`src/rtl/controle_multiciclo_param.sv`:
```
// Multicycle MIPS control FSM with configurable memory wait states.
// Define EXCEPTION_EN to trap undefined opcodes into the EXCECAO state.
module controle_multiciclo_param #(
  parameter int MEM_WAIT = 1
) (
  input  logic       clock,
  input  logic       reset,
  input  logic [5:0] OPcode,
  input  logic [5:0] funct,
  output logic       EscreveMem,
  output logic       EscrevePC,
  output logic       EscrevePCCondEQ,
  output logic       EscrevePCCondNE,
  output logic       EscreveReg,
  output logic       RegDst,
  output logic       IouD,
  output logic       EscreveIR,
  output logic       EscreveMDR,
  output logic       EscreveAluOut,
  output logic       OrigAALU,
  output logic       EscreveEPC,
  output logic [1:0] OrigPC,
  output logic [1:0] MemparaReg,
  output logic [1:0] OrigBALU,
  output logic [1:0] OpALU,
  output logic [5:0] State
);

  typedef enum logic [5:0] {
    S_MEM_READ    = 6'd0,
    S_ESPERA      = 6'd1,
    S_IR_WRITE    = 6'd2,
    S_DECODE      = 6'd3,
    S_CLASSE_R    = 6'd4,
    S_WRITE_RD    = 6'd5,
    S_REF_MEM     = 6'd6,
    S_LOAD        = 6'd7,
    S_LOAD_WAIT   = 6'd8,
    S_LOAD_MDR    = 6'd9,
    S_END_REF_MEM = 6'd10,
    S_STORE       = 6'd11,
    S_BEQ         = 6'd12,
    S_BNE         = 6'd13,
    S_LUI         = 6'd14,
    S_JUMP        = 6'd15,
    S_ADDI        = 6'd16,
    S_WRITE_RT    = 6'd17,
    S_NOP         = 6'd18,
    S_BREAK       = 6'd19
`ifdef EXCEPTION_EN
    ,
    S_EXCECAO     = 6'd20
`endif
  } state_t;

  localparam logic       NO_WAIT = (MEM_WAIT == 0);
  localparam logic [3:0] WAIT_LD =
    (MEM_WAIT > 0) ? 4'(MEM_WAIT - 1) : 4'd0;

  state_t     state;
  state_t     nxt;
  logic [3:0] cnt;
  logic       epc;

  always_ff @(posedge clock) begin
    if (reset) begin
      state <= S_MEM_READ;
      cnt   <= 4'd0;
    end else begin
      state <= nxt;
      // load on entry into a wait state, then count down to 0 and hold
      if ((nxt == S_ESPERA && state != S_ESPERA) ||
          (nxt == S_LOAD_WAIT && state != S_LOAD_WAIT))
        cnt <= WAIT_LD;
      else if (cnt != 4'd0)
        cnt <= cnt - 4'd1;
    end
  end

  always_comb begin
    nxt             = state;
    EscreveMem      = 1'b0;
    EscrevePC       = 1'b0;
    EscrevePCCondEQ = 1'b0;
    EscrevePCCondNE = 1'b0;
    EscreveReg      = 1'b0;
    RegDst          = 1'b0;
    IouD            = 1'b0;
    EscreveIR       = 1'b0;
    EscreveMDR      = 1'b0;
    EscreveAluOut   = 1'b0;
    OrigAALU        = 1'b0;
    epc             = 1'b0;
    OrigPC          = 2'b00;
    MemparaReg      = 2'b00;
    OrigBALU        = 2'b00;
    OpALU           = 2'b00;
    case (state)
      S_MEM_READ: nxt = NO_WAIT ? S_IR_WRITE : S_ESPERA;
      S_ESPERA: if (cnt == 4'd0) nxt = S_IR_WRITE;
      S_IR_WRITE: begin
        EscreveIR = 1'b1;
        EscrevePC = 1'b1;
        OrigBALU  = 2'b01;
        nxt       = S_DECODE;
      end
      S_DECODE: begin
        OrigBALU      = 2'b11;
        EscreveAluOut = 1'b1;
        unique case (1'b1)
          OPcode == 6'h00 && funct == 6'h0d: nxt = S_BREAK;
          OPcode == 6'h00 && funct == 6'h00: nxt = S_NOP;
          OPcode == 6'h00 && funct != 6'h0d
            && funct != 6'h00:              nxt = S_CLASSE_R;
          OPcode == 6'h02:                   nxt = S_JUMP;
          OPcode == 6'h04:                   nxt = S_BEQ;
          OPcode == 6'h05:                   nxt = S_BNE;
          OPcode == 6'h08:                   nxt = S_ADDI;
          OPcode == 6'h0f:                   nxt = S_LUI;
          OPcode == 6'h23 || OPcode == 6'h2b: nxt = S_REF_MEM;
          default:
`ifdef EXCEPTION_EN
            nxt = S_EXCECAO;
`else
            nxt = S_NOP;
`endif
        endcase
      end
      S_CLASSE_R: begin
        OrigAALU      = 1'b1;
        OpALU         = 2'b10;
        EscreveAluOut = 1'b1;
        nxt           = S_WRITE_RD;
      end
      S_WRITE_RD: begin
        RegDst     = 1'b1;
        EscreveReg = 1'b1;
        nxt        = S_MEM_READ;
      end
      S_REF_MEM: begin
        OrigAALU      = 1'b1;
        OrigBALU      = 2'b10;
        EscreveAluOut = 1'b1;
        nxt = (OPcode == 6'h23) ? S_LOAD : S_STORE;
      end
      S_LOAD: begin
        IouD = 1'b1;
        nxt  = NO_WAIT ? S_LOAD_MDR : S_LOAD_WAIT;
      end
      S_LOAD_WAIT: begin
        IouD = 1'b1;
        if (cnt == 4'd0) nxt = S_LOAD_MDR;
      end
      S_LOAD_MDR: begin
        IouD       = 1'b1;
        EscreveMDR = 1'b1;
        nxt        = S_END_REF_MEM;
      end
      S_END_REF_MEM: begin
        MemparaReg = 2'b01;
        EscreveReg = 1'b1;
        nxt        = S_MEM_READ;
      end
      S_STORE: begin
        IouD       = 1'b1;
        EscreveMem = 1'b1;
        nxt        = S_MEM_READ;
      end
      S_BEQ: begin
        OrigAALU        = 1'b1;
        OpALU           = 2'b01;
        OrigPC          = 2'b01;
        EscrevePCCondEQ = 1'b1;
        nxt             = S_MEM_READ;
      end
      S_BNE: begin
        OrigAALU        = 1'b1;
        OpALU           = 2'b01;
        OrigPC          = 2'b01;
        EscrevePCCondNE = 1'b1;
        nxt             = S_MEM_READ;
      end
      S_LUI: begin
        MemparaReg = 2'b10;
        EscreveReg = 1'b1;
        nxt        = S_MEM_READ;
      end
      S_JUMP: begin
        OrigPC    = 2'b10;
        EscrevePC = 1'b1;
        nxt       = S_MEM_READ;
      end
      S_ADDI: begin
        OrigAALU      = 1'b1;
        OrigBALU      = 2'b10;
        EscreveAluOut = 1'b1;
        nxt           = S_WRITE_RT;
      end
      S_WRITE_RT: begin
        EscreveReg = 1'b1;
        nxt        = S_MEM_READ;
      end
      S_NOP:   nxt = S_MEM_READ;
      S_BREAK: nxt = S_BREAK;
`ifdef EXCEPTION_EN
      S_EXCECAO: begin
        epc       = 1'b1;
        EscrevePC = 1'b1;
        OrigPC    = 2'b11;
        nxt       = S_MEM_READ;
      end
`endif
      default: nxt = S_MEM_READ;
    endcase
  end

`ifdef EXCEPTION_EN
  assign EscreveEPC = epc;
`else
  assign EscreveEPC = 1'b0;
`endif

  assign State = state;

endmodule

```
`config.mk`:
```
export PLATFORM = asap7
export DESIGN_NAME = controle_multiciclo_param
export DESIGN_NICKNAME = d
export VERILOG_FILES = /design/src/rtl/controle_multiciclo_param.sv
export SDC_FILE = /design/constraint.sdc
export NUM_CORES = 1
export LEC_CHECK = 0
export BUFFER_PORTS_ARGS = -buffer_cell BUFx3_ASAP7_75t_R
export CAP_MARGIN = 0
export CORE_UTILIZATION = 46
export CORNER = BC
export DETAILED_ROUTE_END_ITERATION = 6
export HOLD_SLACK_MARGIN = 5.0
export PLACE_DENSITY = 0.73
export SYNTH_ARGS = -nofsm -noshare
export SYNTH_HDL_FRONTEND = slang
export SYNTH_SLANG_ARGS = --single-unit
```
`constraint.sdc`:
```
# times in ps, capacitances in fF
create_clock -name clock -period 330 [get_ports clock]
set_input_delay 66 -clock clock [delete_from_list [all_inputs] [get_ports clock]]
set_output_delay 66 -clock clock [all_outputs]
set_load 0.5 [all_outputs]
```
==> results of run 1 <==
[through the flow]
| stage | instances | power, mW | setup slack (ps) |
|---|---|---|---|
| 3_3_place_gp | 208 | 0.121 | 84.6 |
| 6_report | 212 | 0.168 | 46.2 |
| 3_5_place_dp | 208 | 0.121 | 81.1 |
| 2_1_floorplan | 143 | 0.106 | 129 |
| 5_1_grt | 212 | 0.173 | 39.9 |
| 4_1_cts | 212 | 0.168 | 47.3 |
[worst max-delay path, delay by kind of cell (launching register included)]
family | cells | cell delay, ps
AND/OR/NAND/NOR | 2 | 41
buffers and inverters | 2 | 38
AO/OA/AOI/OAI | 2 | 32
flip-flops | 1 | 75
[synthesized netlist by cell type, types with 3 or more instances]
cell type / number / area (um^2)
AND2x2: 19 / 1.66
INVx1: 12 / 0.525
OA211x2: 4 / 0.467
OR3x1: 7 / 0.612
NOR2x1: 9 / 0.787
NAND2x1: 5 / 0.437
OA21x2: 6 / 0.612
DFFHQNx1: 9 / 2.62
AOI21x1: 4 / 0.467
BUFx2: 7 / 0.510
OR2x2: 4 / 0.350
OR4x1: 3 / 0.306
OAI21x1: 3 / 0.350
AO21x1: 10 / 0.875
AND3x1: 15 / 1.31
AND4x1: 3 / 0.306
AO32x1: 3 / 0.350
[cells by family (layout without fill, tap and decap cells)]
group,Yosys count,in the layout,synth area share
AND/OR/NAND/NOR,69,69,0.422
AO/OA/AOI/OAI,35,35,0.260
buffers and inverters,26,55,0.120
flip-flops,9,9,0.174
XOR/XNOR,2,2,0.0213
other,1,2,0.00290
[report_power, final]
part / internal, mW / switching [mW]
clock: 0.0324 / 0.0155
sequential: 0.0442 / 0.00964
combinational: 0.0374 / 0.0288
[placed cells by master, fill, tap and decap left out]
| master | Yosys | layout |
|---|---|---|
| BUFx3 | 1 | 37 |
| AND2x2 | 19 | 19 |
| AND3x1 | 15 | 15 |
| INVx1 | 12 | 12 |
| AO21x1 | 10 | 10 |
| DFFHQNx1 | 9 | 9 |
| NOR2x1 | 9 | 9 |
| OR3x1 | 7 | 7 |
| OA21x2 | 6 | 6 |
| NAND2x1 | 5 | 5 |
| OR2x2 | 4 | 4 |
| AOI21x1 | 4 | 4 |
| OA211x2 | 4 | 4 |
| AO32x1 | 3 | 3 |
| OAI21x1 | 3 | 3 |
| AND4x1 | 3 | 3 |
| OR4x1 | 3 | 3 |
| BUFx2 | 7 | 3 |
| NOR3x1 | 2 | 2 |
| AO33x2 | 2 | 2 |
| TIELOx1 | 1 | 2 |
| INVx5 | 1 | 1 |
| INVx2 | 1 | 1 |
| AO22x1 | 1 | 1 |
| XOR2x2 | 1 | 1 |
| AO31x2 | 1 | 1 |
| NAND3x1 | 1 | 1 |
| OR5x1 | 1 | 1 |
| XNOR2x2 | 1 | 1 |
| AO221x1 | 1 | 1 |
| BUFx12 | 0 | 1 |
[how the worst max path moves through the flow]
| stage | start | end | cells after the start | slack, ps |
|---|---|---|---|---|
| floorplan | State[4]$_SDFF_PP0_ | EscreveAluOut | 6 | 129 |
| global placement | State[1]$_SDFF_PP0_ | EscreveAluOut | 6 | 85 |
| detailed placement | State[1]$_SDFF_PP0_ | EscreveAluOut | 6 | 81 |
| CTS | State[1]$_SDFF_PP0_ | EscreveAluOut | 6 | 47 |
| global route | State[1]$_SDFF_PP0_ | EscreveAluOut | 6 | 40 |
| finish | State[1]$_SDFF_PP0_ | EscreveAluOut | 6 | 46 |
[layout make-up]
cell class / count / share of cell area
multi-input combinational: 106 / 0.563
clock buffer: 4 / 0.0240
inverter: 14 / 0.0363
sequential: 9 / 0.139
tap: 40 / 0.0618
tie: 2 / 0.00464
timing repair buffer: 37 / 0.172
[routing by layer]
metal | vias up | wire (um) | track usage
M7 | - | 0 | 0
M6 | 0 | 0 | 0
M5 | 0 | 16 | 0.0243
M4 | 23 | 36 | 0.0357
M3 | 94 | 163 | 0.134
M2 | 691 | 112 | 0.132
M1 | 551 | - | -
[state kept, by name, summed over array words and instances (netlist names)]
signal	flops
State	5
cnt	4
==> metrics.yaml, run 1 <==
timing:
  fin_crit_sh: 0.860
  hold_violations: 0
  setup_tns_ps: 0
  slew_violations: 0
  clock_skew_ps: 1.78
  period_minus_slack_ps: 284
  max_slew_margin: 0.659
  worst_pin_slew_ps: 109
  max_freq_mhz: 3520
  hold_slack_ps: 43.4
  grt_setup_unrepaired: "no"
  setup_viol: 0
floorplanning:
  core_um2: 30.6
  die_area_um2: 59.7
  chipHeight_um: 7.73
  io_pins: 40
  start_util: 0.493
  fp.dieW_um: 7.73
  rows: 20
logic_synthesis:
  ys_types: 32
  ys_ff_latch: 9
  ys.warnings.count: 1
  yosysSeqAreaShare: 0.174
  synthesis.area_um2: 15.1
  syn_inst: 142
  synth_flop_cell: "DFFHQNx1"
  synth_area_per_cell_um2: 0.106
  async_flop_share: 0
clock_tree:
  cts_tree: "built"
  clock-root-buffer: "BUFx2"
  numCtsBuffers: 3
  htreeDepth: 1
  clock_latency_ps: 29
  clockBufferDepth: 2
  cts_hold_buf: 0
  clkSinkCount: 9
  clkTransAtPathRegs_ps: 14
  postCtsSetupRepairBufs: 0
  cts_resized: 0
min_path:
  holdPathStages: 2
  hp-class: "primary input to flip-flop"
  hold_start: "reset"
  worstHoldEndpoint: "State[1]$_SDFF_PP0_"
global_route:
  grt_pass1_vias: 1257
  grt_overflow: 0
  grt_max_degree: 20
  track_usage: 0.0665
  grt_pass1_wl_um: 526
setup_path:
  cp_slowest_cell: "DFFHQNx1"
  r2r-start: "State[4]$_SDFF_PP0_"
  end_kind: "output pin"
  crit_type: "flip-flop to output pin"
  crit_chain: "INVx2 > AND3x1 > OA21x2 > AO21x1 > AND2x2 > BUFx3"
  ff2ff_path_depth: 5
  cpPeakStageDelay_ps: 75
  crit_required_ps: 264
  r2r_slack_ps: 127
  path_max_fanout: 19
  worstSetupStartpointType: "flip-flop"
  r2r-end: "State[0]$_SDFF_PP0_"
  arrival_ps: 218
routing:
  drt-vias-per-instance: 6.41
  drc: 0
  first_pass_iters: 3
  dr_total_vias: 1359
  post_drt_wl_per_cell_um: 1.55
  ant_nets: 0
  drt_iter0_drc: 32
  routed_wirelength_um: 329
cells_and_area:
  syn2layout_area_growth_pct: 25.0
  final_util: 0.616
  final.fill_count: 187
  stdcell_area_um2: 18.9
  n_antenna_cell: 0
  nNetsFinal: 187
  multi_input_comb_area_um2: 10.6
  final-seq-area_um2: 2.62
  drive_gt1_frac: 0.471
place:
  io_buffers: 37
  place_area_um2: 18.4
  place_congestion: 0.485
  dp.final_hpwl_um: 275
run_status:
  status: "complete, no violations"
pwr:
  peakVddDrop_v: 0.00813
  leakage_nw: 13.1
  power_density_mw_per_mm2: 8900
flow_run:
  maxCapViolCount: 0
Power figures use the tool's default switching activity.
==> run 2: changes to the inputs <==
- SLEW_MARGIN: default -> 10
- clock period: 330 -> 325 ps (I/O delays scaled with it)
==> run 2 against run 1 <==
  * Wire length shrank 0.30%
  * Sequential share of layout area is the same
  * Die area is the same
  * Total power grew 1.4%
  * Critical path depth is the same
==> metrics.yaml, run 2 (same netlist as run 1, synthesis figures left out) <==
clock_tree:
  clock-root-buffer: "BUFx2"
  postCtsSetupRepairBufs: 0  # unchanged
  numCtsBuffers: 3  # unchanged
  clkSinkCount: 9  # unchanged
  cts_tree: "built"
  cts_resized: 0  # unchanged
  cts_hold_buf: 0  # unchanged
  clkTransAtPathRegs_ps: 15  # about the same
  clockBufferDepth: 2  # unchanged
  htreeDepth: 1  # unchanged
  clock_latency_ps: 29  # about the same
setup_path:
  crit_type: "flip-flop to output pin"
  end_kind: "output pin"
  crit_required_ps: 260  # -4 ps
  worstSetupStartpointType: "flip-flop"
  r2r_slack_ps: 122  # -4 ps
  path_max_fanout: 19  # unchanged
  crit_start: "State[1]$_SDFF_PP0_"
  r2r-start: "State[4]$_SDFF_PP0_"
  arrival_ps: 219  # +2 ps
  r2r-end: "State[0]$_SDFF_PP0_"
  ff2ff_path_depth: 5  # unchanged
floorplanning:
  rows: 20  # unchanged
  chipHeight_um: 7.73  # unchanged
  fp.dieW_um: 7.73  # unchanged
  core_um2: 30.6  # unchanged
  io_pins: 40  # unchanged
  die_area_um2: 59.7  # unchanged
  start_util: 0.493  # unchanged
pwr:
  leakage_nw: 13.1  # unchanged
  power_density_mw_per_mm2: 9030  # +1.4%
  peakVddDrop_v: 0.00774  # -4.8%
cells_and_area:
  final-seq-area_um2: 2.62  # unchanged
  largest_register_ffs: 5  # unchanged
  finalNonFillerCells: 212  # unchanged
  final_cell_mix: "37 x BUFx3, 19 x AND2x2, 15 x AND3x1"
  nNetsFinal: 187  # unchanged
  n_antenna_cell: 0  # unchanged
  final_common_cell: "BUFx3"
  final.fill_count: 179  # -4.3%
  drive_gt1_frac: 0.471  # unchanged
  syn2layout_area_growth_pct: 25.0  # unchanged
  multi_input_comb_area_um2: 10.6  # unchanged
global_route:
  track_usage: 0.0660  # -0.000472
  grt_pass1_wl_um: 518  # -1.5%
  grt_pass1_vias: 1240  # -1.4%
  grt_overflow: 0  # unchanged
  grt_max_degree: 20  # unchanged
place:
  dp.final_hpwl_um: 271  # -1.6%
  place_congestion: 0.485  # unchanged
  dpl.cell_count: 208  # unchanged
  io_buffers: 37  # unchanged
timing:
  worst_pin_slew_ps: 107  # -2.24 ps
  fin_crit_sh: 0.875
  max_freq_mhz: 3520
  period_minus_slack_ps: 284
  max_slew_margin: 0.666  # +0.00701
  grt_setup_unrepaired: "no"
  setup_tns_ps: 0  # unchanged
  slew_violations: 0  # unchanged
  clock_skew_ps: 2.12  # +0.343 ps
  hold_violations: 0  # unchanged
  setup_viol: 0  # unchanged
routing:
  dr_total_vias: 1369  # +0.74%
  ant_nets: 0  # unchanged
  first_pass_iters: 2  # -1
  drt_iter0_drc: 62  # +94%
  post_drt_wl_per_cell_um: 1.55  # -0.30%
  routed_wirelength_um: 328  # -0.30%
  drt-vias-per-instance: 6.46  # +0.74%
  drc: 0  # unchanged
min_path:
  worstHoldEndpoint: "State[0]$_SDFF_PP0_"
  hp-class: "primary input to flip-flop"
  hold_start: "reset"
  holdPathStages: 2  # unchanged
flow_run:
  maxCapViolCount: 0  # unchanged
run_status:
  status: "complete, no violations"
run 2: cell counts in the layout (fill, tap and decap cells not counted):
No cell type changed its count.
run 2: worst max-delay path, stage by stage (launching register included):
cell,delay [ps]
DFFHQNx1,76
INVx2,27
AND3x1,27
OA21x2,21
AO21x1,12
AND2x2,14
BUFx3,11
run 2: metal layers:
layer / vias to the layer above / global-route usage / routed length [um]
M7: - / 0 / 0
M1: 551 / - / -
M3: 86 / 0.132 / 163
M2: 707 / 0.134 / 110
M4: 25 / 0.0350 / 37
M5: 0 / 0.0222 / 15
M6: 0 / 0 / 0
run 2: where the power goes:
part	total, mW	leakage, nW	switching [mW]	internal (mW)
clock network	0.0485	0.359	0.0156	0.0329
registers	0.0548	1.47	0.00985	0.0449
logic	0.0670	11.3	0.0291	0.0379
total	0.170	13.1	0.0545	0.116
run 2: how the worst max path moves through the flow:
stage / end / cells past startpoint / slack (ps)
6_report: EscreveAluOut / 6 / 41
5_1_grt: EscreveAluOut / 6 / 35
4_1_cts: EscreveAluOut / 6 / 43
3_5_place_dp: EscreveAluOut / 6 / 77
3_3_place_gp: EscreveAluOut / 6 / 81
2_1_floorplan: EscreveAluOut / 6 / 125
run 2: stage by stage:
step	total power [mW]	hold slack, ps	area [um^2]	utilization	worst slack, ps
floorplan	0.107	43.1	15.1	-	125
global route	0.175	41.9	18.9	0.616	34.7
CTS	0.171	41.8	18.9	0.616	43.4
finish	0.170	42.5	18.9	0.616	40.6
detailed placement	0.123	45.7	18.4	0.601	77.5
global placement	0.122	45.0	18.4	0.601	80.6
run 2: cell type report:
| cell class | instances | share of cell area |
|---|---|---|
| Timing Repair Buffer | 37 | 0.172 |
| Tap cell | 40 | 0.0618 |
| Tie cell | 2 | 0.00464 |
| Sequential cell | 9 | 0.139 |
| Multi-Input combinational cell | 106 | 0.563 |
| Clock buffer | 4 | 0.0240 |
| Inverter | 14 | 0.0363 |
==> run 3: changes to the inputs <==
- RECOVER_POWER: default -> 100
==> run 3 against run 2 <==
  * Critical endpoint unchanged
  * Total power is 1.9% lower
  * Sequential power hardly changed
  * Wire length is 0.30% higher
  * Hold slack worse by 0.13 ps
  * Clock skew hardly changed
  * Cell area is 2.0% lower
  * Flip-flop and latch count stayed put
  * Register-to-register slack worse by 3 ps
  * First-iteration DRC count is 11% lower
  * Global-route usage stayed put
  * Sequential share of layout area is 0.29 points higher
  * Clock-buffer cell count stayed put
==> metrics.yaml, run 3 (same netlist as run 1, synthesis figures left out) <==
clock_tree:
  htreeDepth: 1  # unchanged
  clkTransAtPathRegs_ps: 15  # about the same
  cts_resized: 0  # unchanged
  clock-root-buffer: "BUFx2"
  postCtsSetupRepairBufs: 0  # unchanged
  cts_tree: "built"
  clockBufferDepth: 2  # unchanged
  clock_latency_ps: 29  # about the same
  numCtsBuffers: 3  # unchanged
  clkSinkCount: 9  # unchanged
  cts_hold_buf: 0  # unchanged
setup_path:
  crit_cells: 6  # unchanged
  ff2ff_path_depth: 5  # unchanged
  crit_type: "flip-flop to output pin"
  arrival_ps: 231  # +11 ps
  crit_chain: "INVx1 > AND3x1 > OA21x2 > AO21x1 > AND2x2 > BUFx2"
  crit_required_ps: 260  # about the same
  r2r_slack_ps: 119  # -3 ps
  cp_slowest_cell: "DFFHQNx1"
  worst-path-buf-inv: 2  # unchanged
  r2r-start: "State[1]$_SDFF_PP0_"
  crit_start: "State[1]$_SDFF_PP0_"
  r2r-end: "State[3]$_SDFF_PP0_"
  cpPeakStageDelay_ps: 77  # about the same
  path_max_fanout: 19  # unchanged
  path_delay_family: "flip-flops"
  end_kind: "output pin"
  critPathCapture: "EscreveAluOut"
  worstSetupStartpointType: "flip-flop"
flow_run:
  maxCapViolCount: 0  # unchanged
place:
  place_area_um2: 18.4  # unchanged
  dp.final_hpwl_um: 271  # unchanged
  io_buffers: 37  # unchanged
  place_congestion: 0.485  # unchanged
timing:
  max_freq_mhz: 3380  # -3.7%
  period_minus_slack_ps: 295  # +11.0 ps
  fin_crit_sh: 0.909  # +0.0340
  setup_tns_ps: 0  # unchanged
  max_slew_margin: 0.661  # -0.00509
  hold_violations: 0  # unchanged
  grt_setup_unrepaired: "no"
  clock_skew_ps: 2.12  # -0.000980 ps
  setup_viol: 0  # unchanged
  slew_violations: 0  # unchanged
  worst_pin_slew_ps: 109  # +1.63 ps
global_route:
  grt_overflow: 0  # unchanged
  grt_pass1_vias: 1240  # unchanged
  grt_pass1_wl_um: 518  # unchanged
  track_usage: 0.0660  # unchanged
  grt_max_degree: 20  # unchanged
routing:
  routed_wirelength_um: 329  # +0.30%
  drt_iter0_drc: 55  # -11%
  drc: 0  # unchanged
  ant_nets: 0  # unchanged
  drt-vias-per-instance: 6.46  # about the same
  post_drt_wl_per_cell_um: 1.55  # +0.30%
  first_pass_iters: 2  # unchanged
  dr_total_vias: 1370  # +0.073%
cells_and_area:
  largest_register_ffs: 5  # unchanged
  n_antenna_cell: 0  # unchanged
  final-seq-area_um2: 2.62  # unchanged
  final.fill_count: 190  # +6.1%
  final_cell_mix: "28 x BUFx2, 19 x AND2x2, 15 x AND3x1"
  multi_input_comb_area_um2: 10.6  # unchanged
  stdcell_area_um2: 18.5  # -2.0%
  syn2layout_area_growth_pct: 22.5
  drive_gt1_frac: 0.465  # -0.00581
  nNetsFinal: 187  # unchanged
  final_common_cell: "BUFx2"
pwr:
  power_density_mw_per_mm2: 9040  # +0.13%
  leakage_nw: 12.3  # -6.1%
  peakVddDrop_v: 0.00772  # -0.17%
  power_mw: 0.167  # -1.9%
floorplanning:
  core_um2: 30.6  # unchanged
  fp.dieW_um: 7.73  # unchanged
  die_area_um2: 59.7  # unchanged
  rows: 20  # unchanged
  start_util: 0.493  # unchanged
  chipHeight_um: 7.73  # unchanged
  io_pins: 40  # unchanged
run_status:
  status: "complete, no violations"
min_path:
  hp-class: "primary input to flip-flop"
run 3: power by group:
part / switching, mW / leakage (nW) / total [mW] / internal [mW]
Sequential: 0.00957 / 1.47 / 0.0545 / 0.0449
Combinational: 0.0288 / 10.5 / 0.0641 / 0.0353
Clock: 0.0156 / 0.359 / 0.0485 / 0.0329
Total: 0.0539 / 12.3 / 0.167 / 0.113
run 3: per-stage QoR:
stage | hold slack, ps | setup slack, ps | std cells | utilization
after floorplan | 43.1 | 125 | 143 | -
after global placement | 45.0 | 80.6 | 208 | 0.601
after detailed placement | 45.7 | 77.5 | 208 | 0.601
after CTS | 41.8 | 43.4 | 212 | 0.616
after global routing | 41.9 | 22.9 | 212 | 0.604
final | 42.4 | 29.5 | 212 | 0.604
run 3: worst min-delay path by stage:
stage                          end                start  cells after the start  slack (ps)
6_report       State[0]$_SDFF_PP0_                reset                      2          42
3_3_place_gp   cnt[3]$_SDFFE_PP0P_  cnt[3]$_SDFFE_PP0P_                      2          45
5_1_grt        State[0]$_SDFF_PP0_                reset                      2          42
4_1_cts        State[1]$_SDFF_PP0_                reset                      2          42
3_5_place_dp   cnt[3]$_SDFFE_PP0P_  cnt[3]$_SDFFE_PP0P_                      2          46
2_1_floorplan  cnt[3]$_SDFFE_PP0P_  cnt[3]$_SDFFE_PP0P_                      2          43
run 3: layout make-up:
| type | instances | share of cell area |
|---|---|---|
| Clock buffer | 4 | 0.0244 |
| Inverter | 14 | 0.0363 |
| Multi-Input combinational cell | 106 | 0.574 |
| Sequential cell | 9 | 0.142 |
| Tap cell | 40 | 0.0631 |
| Tie cell | 2 | 0.00473 |
| Timing Repair Buffer | 37 | 0.155 |
run 3: metal layers:
layer	global-route usage	routed length (um)
M7	0	0
M5	0.0222	14
M2	0.134	110
M4	0.0350	41
M3	0.132	162
M6	0	0
